**config.mk**
```make
export PLATFORM = ihp-sg13g2
export DESIGN_NAME = reset_request_gen
export DESIGN_NICKNAME = d
export VERILOG_FILES = /design/src/rtl/reset_request_gen.sv
export SDC_FILE = /design/constraint.sdc
export NUM_CORES = 1
export LEC_CHECK = 0
export BUFFER_PORTS_ARGS = -buffer_cell sg13g2_buf_2
export CELL_PAD_IN_SITES_DETAIL_PLACEMENT = 0
export CELL_PAD_IN_SITES_GLOBAL_PLACEMENT = 1
export CORE_ASPECT_RATIO = 0.6
export CORE_MARGIN = 20
export CORE_UTILIZATION = 50
export CTS_CLUSTER_DIAMETER = 100
export DETAILED_ROUTE_END_ITERATION = 8
export HOLD_SLACK_MARGIN = 0.03
export PLACE_DENSITY = 0.78
export SLEW_MARGIN = 20
export SYNTH_ARGS = -nofsm -noshare
export SYNTH_HDL_FRONTEND = slang
export SYNTH_SLANG_ARGS = --single-unit
```
**constraint.sdc**
```tcl
create_clock -name clk_in -period 1.9 [get_ports clk_in]
set_input_delay 0.475 -clock clk_in [delete_from_list [all_inputs] [get_ports clk_in]]
set_output_delay 0.475 -clock clk_in [all_outputs]
set_load 0.005 [all_outputs]
```
**src/rtl/reset_request_gen.sv**
```systemverilog
// Merges push-button, software and watchdog reset sources into one fixed-width
// active-low reset request on the free-running board clock, and records the cause.
module reset_request_gen #(
  parameter int unsigned DEBOUNCE_CYCLES = 270000,
  parameter int unsigned PULSE_CYCLES    = 2700,
  parameter int unsigned WDT_CYCLES      = 27000000,
  parameter bit          WDT_EN          = 1'b1
) (
  input  logic       clk_in,
  input  logic       rst_n_in,
  input  logic       btn_n,
  input  logic       sw_req,
  input  logic       wdt_kick,
  output logic       rst_req_n,
  output logic [1:0] cause,
  output logic       busy,
  output logic [1:0] state_dbg
);

  localparam int unsigned DEB_W = $clog2(DEBOUNCE_CYCLES + 1);
  localparam int unsigned PUL_W = $clog2(PULSE_CYCLES + 1);
  localparam int unsigned WDT_W = $clog2(WDT_CYCLES + 1);

  typedef enum logic [1:0] {
    ST_IDLE    = 2'd0,
    ST_ASSERT  = 2'd1,
    ST_HOLDOFF = 2'd2
  } state_t;

  state_t           state;
  logic             btn_s1;
  logic             btn_s2;
  logic             btn_deb;
  logic             btn_deb_q;
  logic [DEB_W-1:0] deb_cnt;
  logic [PUL_W-1:0] pulse_cnt;
  logic [WDT_W-1:0] wdt_cnt;
  logic             press_evt;
  logic             wdt_timeout;
  logic [1:0]       evt_cause;
  logic             evt_any;

  assign state_dbg   = state;
  assign press_evt   = btn_deb_q & ~btn_deb;
  assign wdt_timeout = WDT_EN && (state == ST_IDLE) &&
                       (wdt_cnt == WDT_W'(WDT_CYCLES - 1)) && !wdt_kick;

  // Simultaneous events resolve as button > watchdog > software.
  always_comb begin
    evt_cause = 2'b00;
    if (press_evt)        evt_cause = 2'b01;
    else if (wdt_timeout) evt_cause = 2'b11;
    else if (sw_req)      evt_cause = 2'b10;
  end

  assign evt_any = (evt_cause != 2'b00);

  always_ff @(posedge clk_in or negedge rst_n_in) begin
    if (!rst_n_in) begin
      btn_s1    <= 1'b1;
      btn_s2    <= 1'b1;
      btn_deb   <= 1'b1;
      btn_deb_q <= 1'b1;
      deb_cnt   <= '0;
    end else begin
      btn_s1    <= btn_n;
      btn_s2    <= btn_s1;
      btn_deb_q <= btn_deb;
      if (btn_s2 != btn_deb) begin
        if (deb_cnt == DEB_W'(DEBOUNCE_CYCLES - 1)) begin
          btn_deb <= btn_s2;
          deb_cnt <= '0;
        end else begin
          deb_cnt <= deb_cnt + DEB_W'(1);
        end
      end else begin
        deb_cnt <= '0;
      end
    end
  end

  // Clearing on any accepted event also covers the terminal count, so no wrap.
  always_ff @(posedge clk_in or negedge rst_n_in) begin
    if (!rst_n_in) begin
      wdt_cnt <= '0;
    end else if (!WDT_EN || state != ST_IDLE || wdt_kick || evt_any) begin
      wdt_cnt <= '0;
    end else begin
      wdt_cnt <= wdt_cnt + WDT_W'(1);
    end
  end

  always_ff @(posedge clk_in or negedge rst_n_in) begin
    if (!rst_n_in) begin
      state     <= ST_IDLE;
      rst_req_n <= 1'b1;
      busy      <= 1'b0;
      cause     <= 2'b00;
      pulse_cnt <= '0;
    end else begin
      case (state)
        ST_IDLE: begin
          if (evt_any) begin
            state     <= ST_ASSERT;
            cause     <= evt_cause;
            rst_req_n <= 1'b0;
            busy      <= 1'b1;
            pulse_cnt <= '0;
          end
        end
        ST_ASSERT: begin
          if (pulse_cnt == PUL_W'(PULSE_CYCLES - 1)) begin
            state     <= ST_HOLDOFF;
            rst_req_n <= 1'b1;
          end else begin
            pulse_cnt <= pulse_cnt + PUL_W'(1);
          end
        end
        ST_HOLDOFF: begin
          // A held button keeps us here so one press yields exactly one pulse.
          if (btn_deb) begin
            state <= ST_IDLE;
            busy  <= 1'b0;
          end
        end
        default: begin
          state     <= ST_IDLE;
          rst_req_n <= 1'b1;
          busy      <= 1'b0;
        end
      endcase
    end
  end

endmodule

```
==> out/qor.csv, run 1 <==
stage;metric;value;unit
setup_path;regToRegSetupSlack;0.29;ns
global_routing;grt_pass1_wl;15200;um
cells_and_area;drive_gt1_share;8.33;%
hold_path;worstHoldStart;btn_s1$_DFF_PN1_;
setup_path;r2r_end;wdt_cnt[20]$_DFF_PN0_;
timing;finalSetupViolations;0;
timing;worst_pin_slew;0.467;ns
power;ir_worst_vdd;6050;uV
setup_path;slowest_stage;nand4_1;
timing;max_freq;0.622;GHz
route;drt_iter0_drc;84;
route;postRouteAntennaNets;0;
status;status;complete, but fails checks;
route;wire_per_inst;22.8;um
setup_path;worstPathMaxFanout;8;
floorplanning;die_y;126;um
route;dr_wl_metal4;39;um
global_routing;antenna_found_initial;0;
placed_design;hpwl;6920;um
setup_path;path_buf_inv;2;
floorplanning;fp.dieW;183;um
cells_and_area;layout_commonest_cell;dfrbpq_1;
setup_path;worstSetupStartpointType;flip-flop;
floorplanning;tapCellCount;0;
setup_path;crit_arrival;1.77;ns
route;wl_metal2;4360;um
clock_network;hold_buffers;0;
power;p_per_area;564;nW/um2
setup_path;r2r_start;wdt_cnt[1]$_DFF_PN0_;
clock_network;clock-sinks;66;
placed_design;gp_congestion;0.477;
clock_network;ctsHtreeMaxLevel;4;
setup_path;path_cells;nand4_1 > nor4_1 > buf_1 > buf_1 > nand4_1 > xor2_1 > nor2_1;
clock_network;cts-resized-gates;0;
timing;timing.final.crit_period;1.61;ns
placed_design;placed_cells;377;
cells_and_area;final_cell_mix;dfrbpq_1, nor2_1, inv_1;
synth;synth_cell_types;32;
clock_network;cts_tree;built;
timing;relSlewSlack;81.4;%
timing;drv_fanout;1;
job;drv_cap;0;
setup_path;worst-path-stages;7;
global_routing;grtUsageTotal;5.88;%
floorplanning;core;11300;um2
setup_path;worst_ep_required_time;2.06;ns
timing;finalHoldViolCount;0;
setup_path;crit_type;reg -> reg;
floorplanning;ios;11;
clock_network;cts_setup_buffers;0;
route;wl_metal3;4900;um
power;leakagePower;0.308;uW
route;num_vias;2461;
synth;syn_inst;349;
cells_and_area;final_nets;401;
setup_path;crit_path_end_kind;flip-flop;
timing;fin_crit_sh;84.7;%
timing;tns;0;ns
setup_path;crit_family;simple AND/OR/NAND/NOR gates;
setup_path;worstSetupEndpoint;wdt_cnt[20]$_DFF_PN0_;
timing;rsz0062_at_grt;no;
synth;avgSynthCellArea;17.5;um2
cells_and_area;num_antenna_cells;0;
clock_network;clk_path_buf_depth;2;
timing;finClkSkew;0.00523;ns
synth;yosysWarningCount;1;
setup_path;cpPeakStageDelay;0.29;ns
global_routing;grt_max_degree;17;
floorplanning;start_util;54.1;%
floorplanning;dieArea;22900;um2
cells_and_area;fin_cells;408;
route;drc;0;
route;wirelength;9300;um
cells_and_area;syn_to_final_growth;16.3;%
synth;syn-cell-area;6100;um2
timing;slew_violations;0;
clock_network;path_clk_slew;0.03;ns
route;routed_via_density;6.03;
synth;ys_seq_area_share;53.0;%
clock_network;clkLatencyLatePin;0.29;ns
setup_path;r2r.worst_path.cells;7;
setup_path;cp-startpoint;wdt_cnt[1]$_DFF_PN0_;
synth;synth-seq-cells;66;
floorplanning;rows;21;
placed_design;portBuffers;10;
hold_path;hold_class;reg -> reg;
clock_network;root_buffer;buf_8;
status;violations;fanout limit;
global_routing;first_global_vias;2666;
synth;syn_nets;354;
clock_network;cts_made_buffers;17;
global_routing;overflow;0;
route;dr.pass1.iters;4;
[cells in the mapped netlist]
| library cell | number | share of area (%) |
|---|---|---|
| dfrbpq_1 | 66 | 53 |
| nor2_1 | 49 | 5.8 |
| nand2_1 | 33 | 3.9 |
| nor3_1 | 32 | 4.8 |
| xor2_1 | 28 | 6.7 |
| inv_1 | 21 | 1.9 |
| nand4_1 | 18 | 3.2 |
| xnor2_1 | 14 | 3.3 |
| mux2_1 | 12 | 3.6 |
| nand3_1 | 12 | 1.8 |
| nor4_1 | 11 | 2.0 |
| buf_1 | 6 | 0.71 |
| and4_1 | 5 | 1.2 |
| o21ai_1 | 5 | 0.74 |
| buf_2 | 4 | 0.59 |
| nor2b_1 | 4 | 0.59 |
| or2_1 | 4 | 0.59 |
| a221oi_1 | 3 | 0.71 |
| a21oi_1 | 2 | 0.30 |
| a22oi_1 | 2 | 0.36 |
| and3_1 | 2 | 0.42 |
| buf_4 | 2 | 0.48 |
| buf_8 | 2 | 0.77 |
| nand2b_1 | 2 | 0.30 |
| nor4_2 | 2 | 0.71 |
| or3_1 | 2 | 0.42 |
| a21o_1 | 1 | 0.21 |
| a21oi_2 | 1 | 0.24 |
| and2_1 | 1 | 0.15 |
| nand3b_1 | 1 | 0.21 |
| nor2_2 | 1 | 0.18 |
| nor3_2 | 1 | 0.27 |
[flip-flops by register name, summed over array words and instances, names as in the netlist, 2 cells and up]
signal     flops
state_dbg      2
deb_cnt       19
pulse_cnt     12
wdt_cnt       25
cause          2
[how the worst min path moves through the flow]
stage	end	slack, ns	depth (start not counted)
after CTS	btn_s2$_DFF_PN1_	0.20	0
final	btn_s2$_DFF_PN1_	0.20	0
after floorplan	btn_s2$_DFF_PN1_	0.18	0
after detailed placement	btn_s2$_DFF_PN1_	0.19	0
after global routing	btn_s2$_DFF_PN1_	0.21	0
after global placement	btn_s2$_DFF_PN1_	0.18	0
[per-layer routing]
metal,share of wire [%],global-route usage (%)
Metal3,53,11.6
Metal4,0.42,0
Metal5,0,0
Metal2,47,11.8
[cell type report]
cell class / instances / area (um2)
multi-input combinational: 248 / 2600
clock inverter: 14 / 76.2
clock buffer: 17 / 749
timing repair buffer: 42 / 327
sequential: 66 / 3230
inverter: 21 / 114
fill: 535 / 4180
[worst reg2reg max path: cells and delay by family (launching register included)]
| family | cells | stage delay [ns] |
|---|---|---|
| xor+xnor | 1 | 0.14 |
| flops | 1 | 0.22 |
| buf+inv | 2 | 0.37 |
| simple gates | 4 | 0.74 |
[through the flow]
stage / instance area [um2] / worst slack (ns) / hold WS, ns / total power, uW / utilization [%]
after floorplan: 6100 / 0.410 / 0.184 / 2160 / -
after global placement: 6270 / 0.283 / 0.184 / 2220 / 55.6
after detailed placement: 6270 / 0.241 / 0.188 / 2220 / 55.6
after CTS: 7100 / 0.288 / 0.195 / 4030 / 63.0
after global routing: 7100 / 0.172 / 0.213 / 4100 / 63.0
final: 7100 / 0.291 / 0.196 / 4000 / 63.0
[report_power, final]
group,internal [uW],switching (uW)
logic,99.4,94.3
registers,1970,45.6
clock network,1280,513
[kinds of logic after synthesis]
group / synth area share (%)
buf+inv: 4.43
mux: 3.57
simple gates: 26.5
compound gates: 2.56
flops: 53.0
xor+xnor: 9.99
Power figures use the tool's default switching activity.
==> run 2, diff against run 1 <==
Clock period 1.9 ns to 1.6 ns, I/O delays scaled along.
==> out/qor.csv, run 2 (synthesized netlist as in run 1, its figures left out) <==
stage;metric;value;unit;change
status;status;complete, but fails checks;;
status;violations;fanout limit;;
timing;fin_ws;0.105;ns;-0.186 ns
global_routing;grt_pass1_wl;16100;um;+5.8%
global_routing;first_global_vias;2772;;+4.0%
timing;timing.final.crit_period;1.49;ns;-0.114 ns
global_routing;antenna_found_initial;0;;unchanged
floorplanning;core;11300;um2;unchanged
hold_path;hold_class;reg -> reg;;
power;power;4760;uW;+19%
cells_and_area;fin_cells;414;;+1.5%
route;wirelength;9400;um;+1.1%
placed_design;dp_slack;-0.0113;ns;-0.253 ns
power;p_clk_share;44.7;%;about the same
placed_design;placed_cells;380;;+0.80%
cells_and_area;ff_latch_area;3230;um2;unchanged
route;dr_wl_metal4;68;um;+74%
cells_and_area;layout_commonest_cell;dfrbpq_1;;
clock_network;path_clk_slew;0.03;ns;about the same
power;leakagePower;0.301;uW;-2.2%
cells_and_area;final_area;7180;um2;+1.2%
power;p_seq_share;50.3;%;about the same
placed_design;portBuffers;10;;unchanged
route;num_vias;2509;;+2.0%
floorplanning;dieArea;22900;um2;unchanged
timing;drv_fanout;1;;unchanged
cells_and_area;final_cell_mix;dfrbpq_1, nor2_1, inv_1;;
timing;worst_pin_slew;0.279;ns;-0.188 ns
placed_design;dpl_cell_area;6320;um2;+0.75%
clock_network;cts_made_buffers;17;;unchanged
floorplanning;start_util;54.1;%;unchanged
floorplanning;die_y;126;um;unchanged
cells_and_area;multiInputGateArea;2600;um2;unchanged
timing;fin_crit_sh;93.4;%;+8.8 points
floorplanning;ios;11;;unchanged
setup_path;worst_ep_required_time;1.78;ns;-0.28 ns
route;wl_metal2;4410;um;+1.1%
setup_path;worstPathMaxFanout;6;;-2
floorplanning;fp.dieW;183;um;unchanged
clock_network;clkLatencyLatePin;0.29;ns;about the same
route;wire_per_inst;22.7;um;-0.40%
timing;relSlewSlack;88.9;%;+7.5 points
clock_network;clk_path_buf_depth;2;;unchanged
cells_and_area;drive_gt1_share;9.90;%;+1.6 points
cells_and_area;largest_register;wdt_cnt;;
timing;slew_violations;0;;unchanged
route;drc;0;;unchanged
cells_and_area;final_nets;407;;+1.5%
setup_path;crit_arrival;1.67;ns;-0.10 ns
clock_network;cts_tree;built;;
timing;max_freq;0.669;GHz;+7.6%
route;postRouteAntennaNets;0;;unchanged
cells_and_area;largest_reg_flops;25;;unchanged
route;dr.pass1.iters;4;;unchanged
global_routing;grtUsageTotal;6.07;%;+0.20 points
global_routing;grt_max_degree;17;;unchanged
global_routing;overflow;0;;unchanged
setup_path;crit_path_end_kind;flip-flop;;
power;p_per_area;662;nW/um2;+17%
cells_and_area;fill_cells;548;;+2.4%
route;routed_via_density;6.06;;+0.47%
floorplanning;tapCellCount;0;;unchanged
timing;finalHoldViolCount;0;;unchanged
floorplanning;rows;21;;unchanged
job;drv_cap;0;;unchanged
cells_and_area;num_antenna_cells;0;;unchanged
route;top_layer;Metal4;;
cells_and_area;reg_top3;wdt_cnt (25), deb_cnt (19), pulse_cnt (12);;
timing;rsz0062_at_grt;no;;
cells_and_area;syn_to_final_growth;17.7;%;
timing;finalSetupViolations;0;;unchanged
clock_network;clock-sinks;66;;unchanged
power;p_int;3980;uW;+19%
clock_network;hold_buffers;0;;unchanged
placed_design;hpwl;6890;um;-0.37%
power;net-switching-power;776;uW;+19%
placed_design;gp_congestion;0.475;;-0.44%
route;wl_metal3;4920;um;+0.43%
setup_path;worstSetupStartpointType;flip-flop;;
setup_path;crit_type;reg -> reg;;
clock_network;root_buffer;buf_8;;
power;pwr-share-comb;4.9;%;about the same
power;ir_worst_vdd;7940;uV;+31%
timing;finClkSkew;0.00718;ns;+0.00195 ns
timing;tns;0;ns;unchanged
route;drt_iter0_drc;84;;unchanged
power;swShare;16.3;%;about the same
clock_network;ctsHtreeMaxLevel;4;;unchanged
run 2: cell types whose count changed in the layout (fill, tap and decap cells not counted):
cell / previous run / this run
buf_1: 30 / 29
buf_2: 12 / 16
buf_4: 0 / 2
buf_8: 1 / 2
run 2: routing by layer:
| metal | up-vias | track usage (%) |
|---|---|---|
| Metal5 | - | 0 |
| Metal4 | 0 | 0 |
| Metal3 | 22 | 11.3 |
| Metal2 | 1126 | 13.1 |
| Metal1 | 1361 | - |
run 2: worst max-delay path: stages, from the launching register on:
cell and delay, ns:
dfrbpq_1 0.21, nand4_1 0.19, buf_1 0.12, nor3_1 0.15
nand4_1 0.17, buf_2 0.14, a221oi_1 0.19, mux2_1 0.20
run 2: power groups by stage:
stage,Clock [uW],Combinational (uW),Sequential [uW]
after global routing,2220,263,2400
after global placement,0,227,2410
after detailed placement,0,230,2410
after CTS,2150,235,2390
final,2130,235,2390
after floorplan,0,168,2400
run 2: layout make-up:
| type | instances | share of cell area [%] |
|---|---|---|
| Clock inverter | 14 | 1.06 |
| Multi-Input combinational cell | 248 | 36.2 |
| Sequential cell | 66 | 45.0 |
| Timing Repair Buffer | 48 | 5.68 |
| Inverter | 21 | 1.59 |
| Clock buffer | 17 | 10.4 |
run 2: metrics by stage:
stage,hold slack (ns),utilization (%)
after floorplan,0.184,-
after global placement,0.186,56.0
after detailed placement,0.188,56.0
after CTS,0.190,63.4
after global routing,0.200,63.7
final,0.193,63.7
run 2: what timing repair did:
item,in CTS,in global routing
setup buffers,0,3
gates resized for setup,0,3
endpoints found under the setup margin,0,21
hold endpoints to repair,0,0
run 2: path summary, 6_finish.rpt:
path,from,end,slack (ns),cells after the start
max,wdt_cnt[10]$_DFF_PN0_,pulse_cnt[2]$_DFFE_PN0P_,0.11,7
min in group asynchronous,rst_n_in,wdt_cnt[19]$_DFF_PN0_,0.35,1
min,btn_s1$_DFF_PN1_,btn_s2$_DFF_PN1_,0.19,0
max reg2reg,wdt_cnt[10]$_DFF_PN0_,pulse_cnt[2]$_DFFE_PN0P_,0.11,7
max in group asynchronous,rst_n_in,deb_cnt[2]$_DFF_PN0_,0.79,3
min reg2reg,btn_s1$_DFF_PN1_,btn_s2$_DFF_PN1_,0.19,0
==> run 3, diff against run 2 <==
Settings changed: CTS_CLUSTER_SIZE set to 5, GPL_ROUTABILITY_DRIVEN set to 0.
Clock period 1.6 ns to 1.65 ns, I/O delays scaled along.
==> out/qor.csv, run 3 (synthesized netlist as in run 1, its figures left out) <==
stage;metric;value;unit;change
status;status;complete, but fails checks;;
status;violations;fanout limit;;
global_routing;antenna_found_initial;0;;unchanged
global_routing;grtUsageTotal;6.00;%;-0.077 points
cells_and_area;final_nets;407;;unchanged
route;wirelength;9310;um;-0.97%
floorplanning;tapCellCount;0;;unchanged
timing;finalSetupViolations;0;;unchanged
timing;hold_slack;0.192;ns;-0.000812 ns
clock_network;cts_setup_buffers;0;;unchanged
setup_path;crit_family;simple AND/OR/NAND/NOR gates;;
clock_network;ctsHtreeMaxLevel;4;;unchanged
global_routing;grt_max_degree;17;;unchanged
clock_network;root_buffer;buf_8;;
setup_path;worstSetupStartpointType;flip-flop;;
setup_path;crit_type;reg -> reg;;
route;drt_iter0_drc;60;;-29%
timing;slew_violations;0;;unchanged
setup_path;crit_arrival;1.67;ns;about the same
job;drv_cap;0;;unchanged
cells_and_area;reg_top3;wdt_cnt (25), deb_cnt (19), pulse_cnt (12);;
setup_path;worst_ep_required_time;1.83;ns;+0.05 ns
timing;fin_crit_sh;90.7;%;-2.7 points
clock_network;cts_made_buffers;17;;unchanged
hold_path;hold_class;reg -> reg;;
placed_design;hpwl;6790;um;-1.5%
cells_and_area;largest_reg_flops;25;;unchanged
setup_path;cpPeakStageDelay;0.24;ns;+0.03 ns
cells_and_area;largest_register;wdt_cnt;;
power;ir_worst_vdd;17100;uV;+110%
route;dr.pass1.iters;4;;unchanged
floorplanning;fp.dieW;183;um;unchanged
cells_and_area;num_antenna_cells;0;;unchanged
route;routed_via_density;6.06;;unchanged
setup_path;regToRegSetupSlack;0.15;ns;+0.05 ns
setup_path;path_cells;nand4_1 > buf_1 > nor4_2 > a21oi_2 > nor4_1 > mux2_1;;
timing;relSlewSlack;80.3;%;-8.6 points
cells_and_area;post-route-util;63.5;%;-0.14 points
power;leakagePower;0.300;uW;-0.43%
cells_and_area;layout_commonest_cell;dfrbpq_1;;
placed_design;portBuffers;10;;unchanged
timing;finalHoldViolCount;0;;unchanged
setup_path;r2r_start;wdt_cnt[1]$_DFF_PN0_;;
floorplanning;ios;11;;unchanged
cells_and_area;fill_cells;560;;+2.2%
global_routing;overflow;0;;unchanged
setup_path;crit_path_end_kind;flip-flop;;
clock_network;hold_buffers;0;;unchanged
setup_path;path_buf_inv;1;;-1
floorplanning;die_y;126;um;unchanged
clock_network;clkLatencyLatePin;0.29;ns;about the same
timing;timing.final.crit_period;1.50;ns;+0.00236 ns
global_routing;first_global_vias;2794;;+0.79%
cells_and_area;fin_cells;414;;unchanged
clock_network;cts-resized-gates;0;;unchanged
route;drc;0;;unchanged
setup_path;slowest_stage;nor4_1;;
timing;drv_fanout;1;;unchanged
cells_and_area;drive_gt1_share;9.18;%;-0.72 points
timing;max_freq;0.668;GHz;-0.16%
hold_path;worstHoldStart;btn_s1$_DFF_PN1_;;
floorplanning;rows;21;;unchanged
clock_network;path_clk_slew;0.03;ns;about the same
route;num_vias;2509;;unchanged
floorplanning;dieArea;22900;um2;unchanged
cells_and_area;final_cell_mix;dfrbpq_1, nor2_1, inv_1;;
floorplanning;core;11300;um2;unchanged
floorplanning;start_util;54.1;%;unchanged
route;wire_per_inst;22.5;um;-0.97%
cells_and_area;syn_to_final_growth;17.4;%;
setup_path;cp-startpoint;wdt_cnt[1]$_DFF_PN0_;;
clock_network;cts_tree;built;;
clock_network;clk_path_buf_depth;2;;unchanged
setup_path;worstPathMaxFanout;8;;+2
route;postRouteAntennaNets;0;;unchanged
power;p_per_area;644;nW/um2;-2.7%
placed_design;placed_cells;381;;+0.26%
timing;finClkSkew;0.00853;ns;+0.00135 ns
clock_network;clock-sinks;66;;unchanged
global_routing;grt_pass1_wl;15800;um;-2.0%
timing;worst_pin_slew;0.494;ns;+0.215 ns
run 3: changes by cell type in the layout (fill, tap and decap cells not counted):
cell and delta:
buf_1 +3, buf_2 -1, buf_4 -2
run 3: cell type report:
| cell class | count | area, um2 | area share, % |
|---|---|---|---|
| clock buffer | 17 | 749 | 10.5 |
| timing repair buffer | 48 | 392 | 5.47 |
| sequential | 66 | 3230 | 45.1 |
| multi-input combinational | 248 | 2600 | 36.3 |
| inverter | 21 | 114 | 1.60 |
| clock inverter | 14 | 76.2 | 1.06 |
run 3: path summary, 6_finish.rpt:
check / to / depth (start not counted)
max: pulse_cnt[9]$_DFFE_PN0P_ / 6
min: btn_s2$_DFF_PN1_ / 0
max reg2reg: pulse_cnt[9]$_DFFE_PN0P_ / 6
min reg2reg: btn_s2$_DFF_PN1_ / 0
max in group asynchronous: wdt_cnt[3]$_DFF_PN0_ / 3
min in group asynchronous: wdt_cnt[21]$_DFF_PN0_ / 1
run 3: power breakdown:
| part | total, uW | switching [uW] | internal [uW] |
|---|---|---|---|
| Sequential | 2320 | 52.5 | 2270 |
| Combinational | 224 | 109 | 115 |
| Clock | 2070 | 599 | 1470 |
run 3: stage by stage:
stage	power, uW	setup TNS (ns)	area, um2	setup WS [ns]
after floorplan	2490	0	6100	0.222
after global placement	2560	0	6330	0.113
after detailed placement	2560	0	6330	0.0544
after CTS	4640	0	7150	0.120
after global routing	4750	-0.00631	7170	-0.00631
final	4620	0	7170	0.153
run 3: routing by layer:
layer   vias up  wire, um  track usage (%)
Metal5        -        13                0
Metal1     1356         -                -
Metal4        2        41                0
Metal3       12      4910             11.6
Metal2     1139      4340             12.4
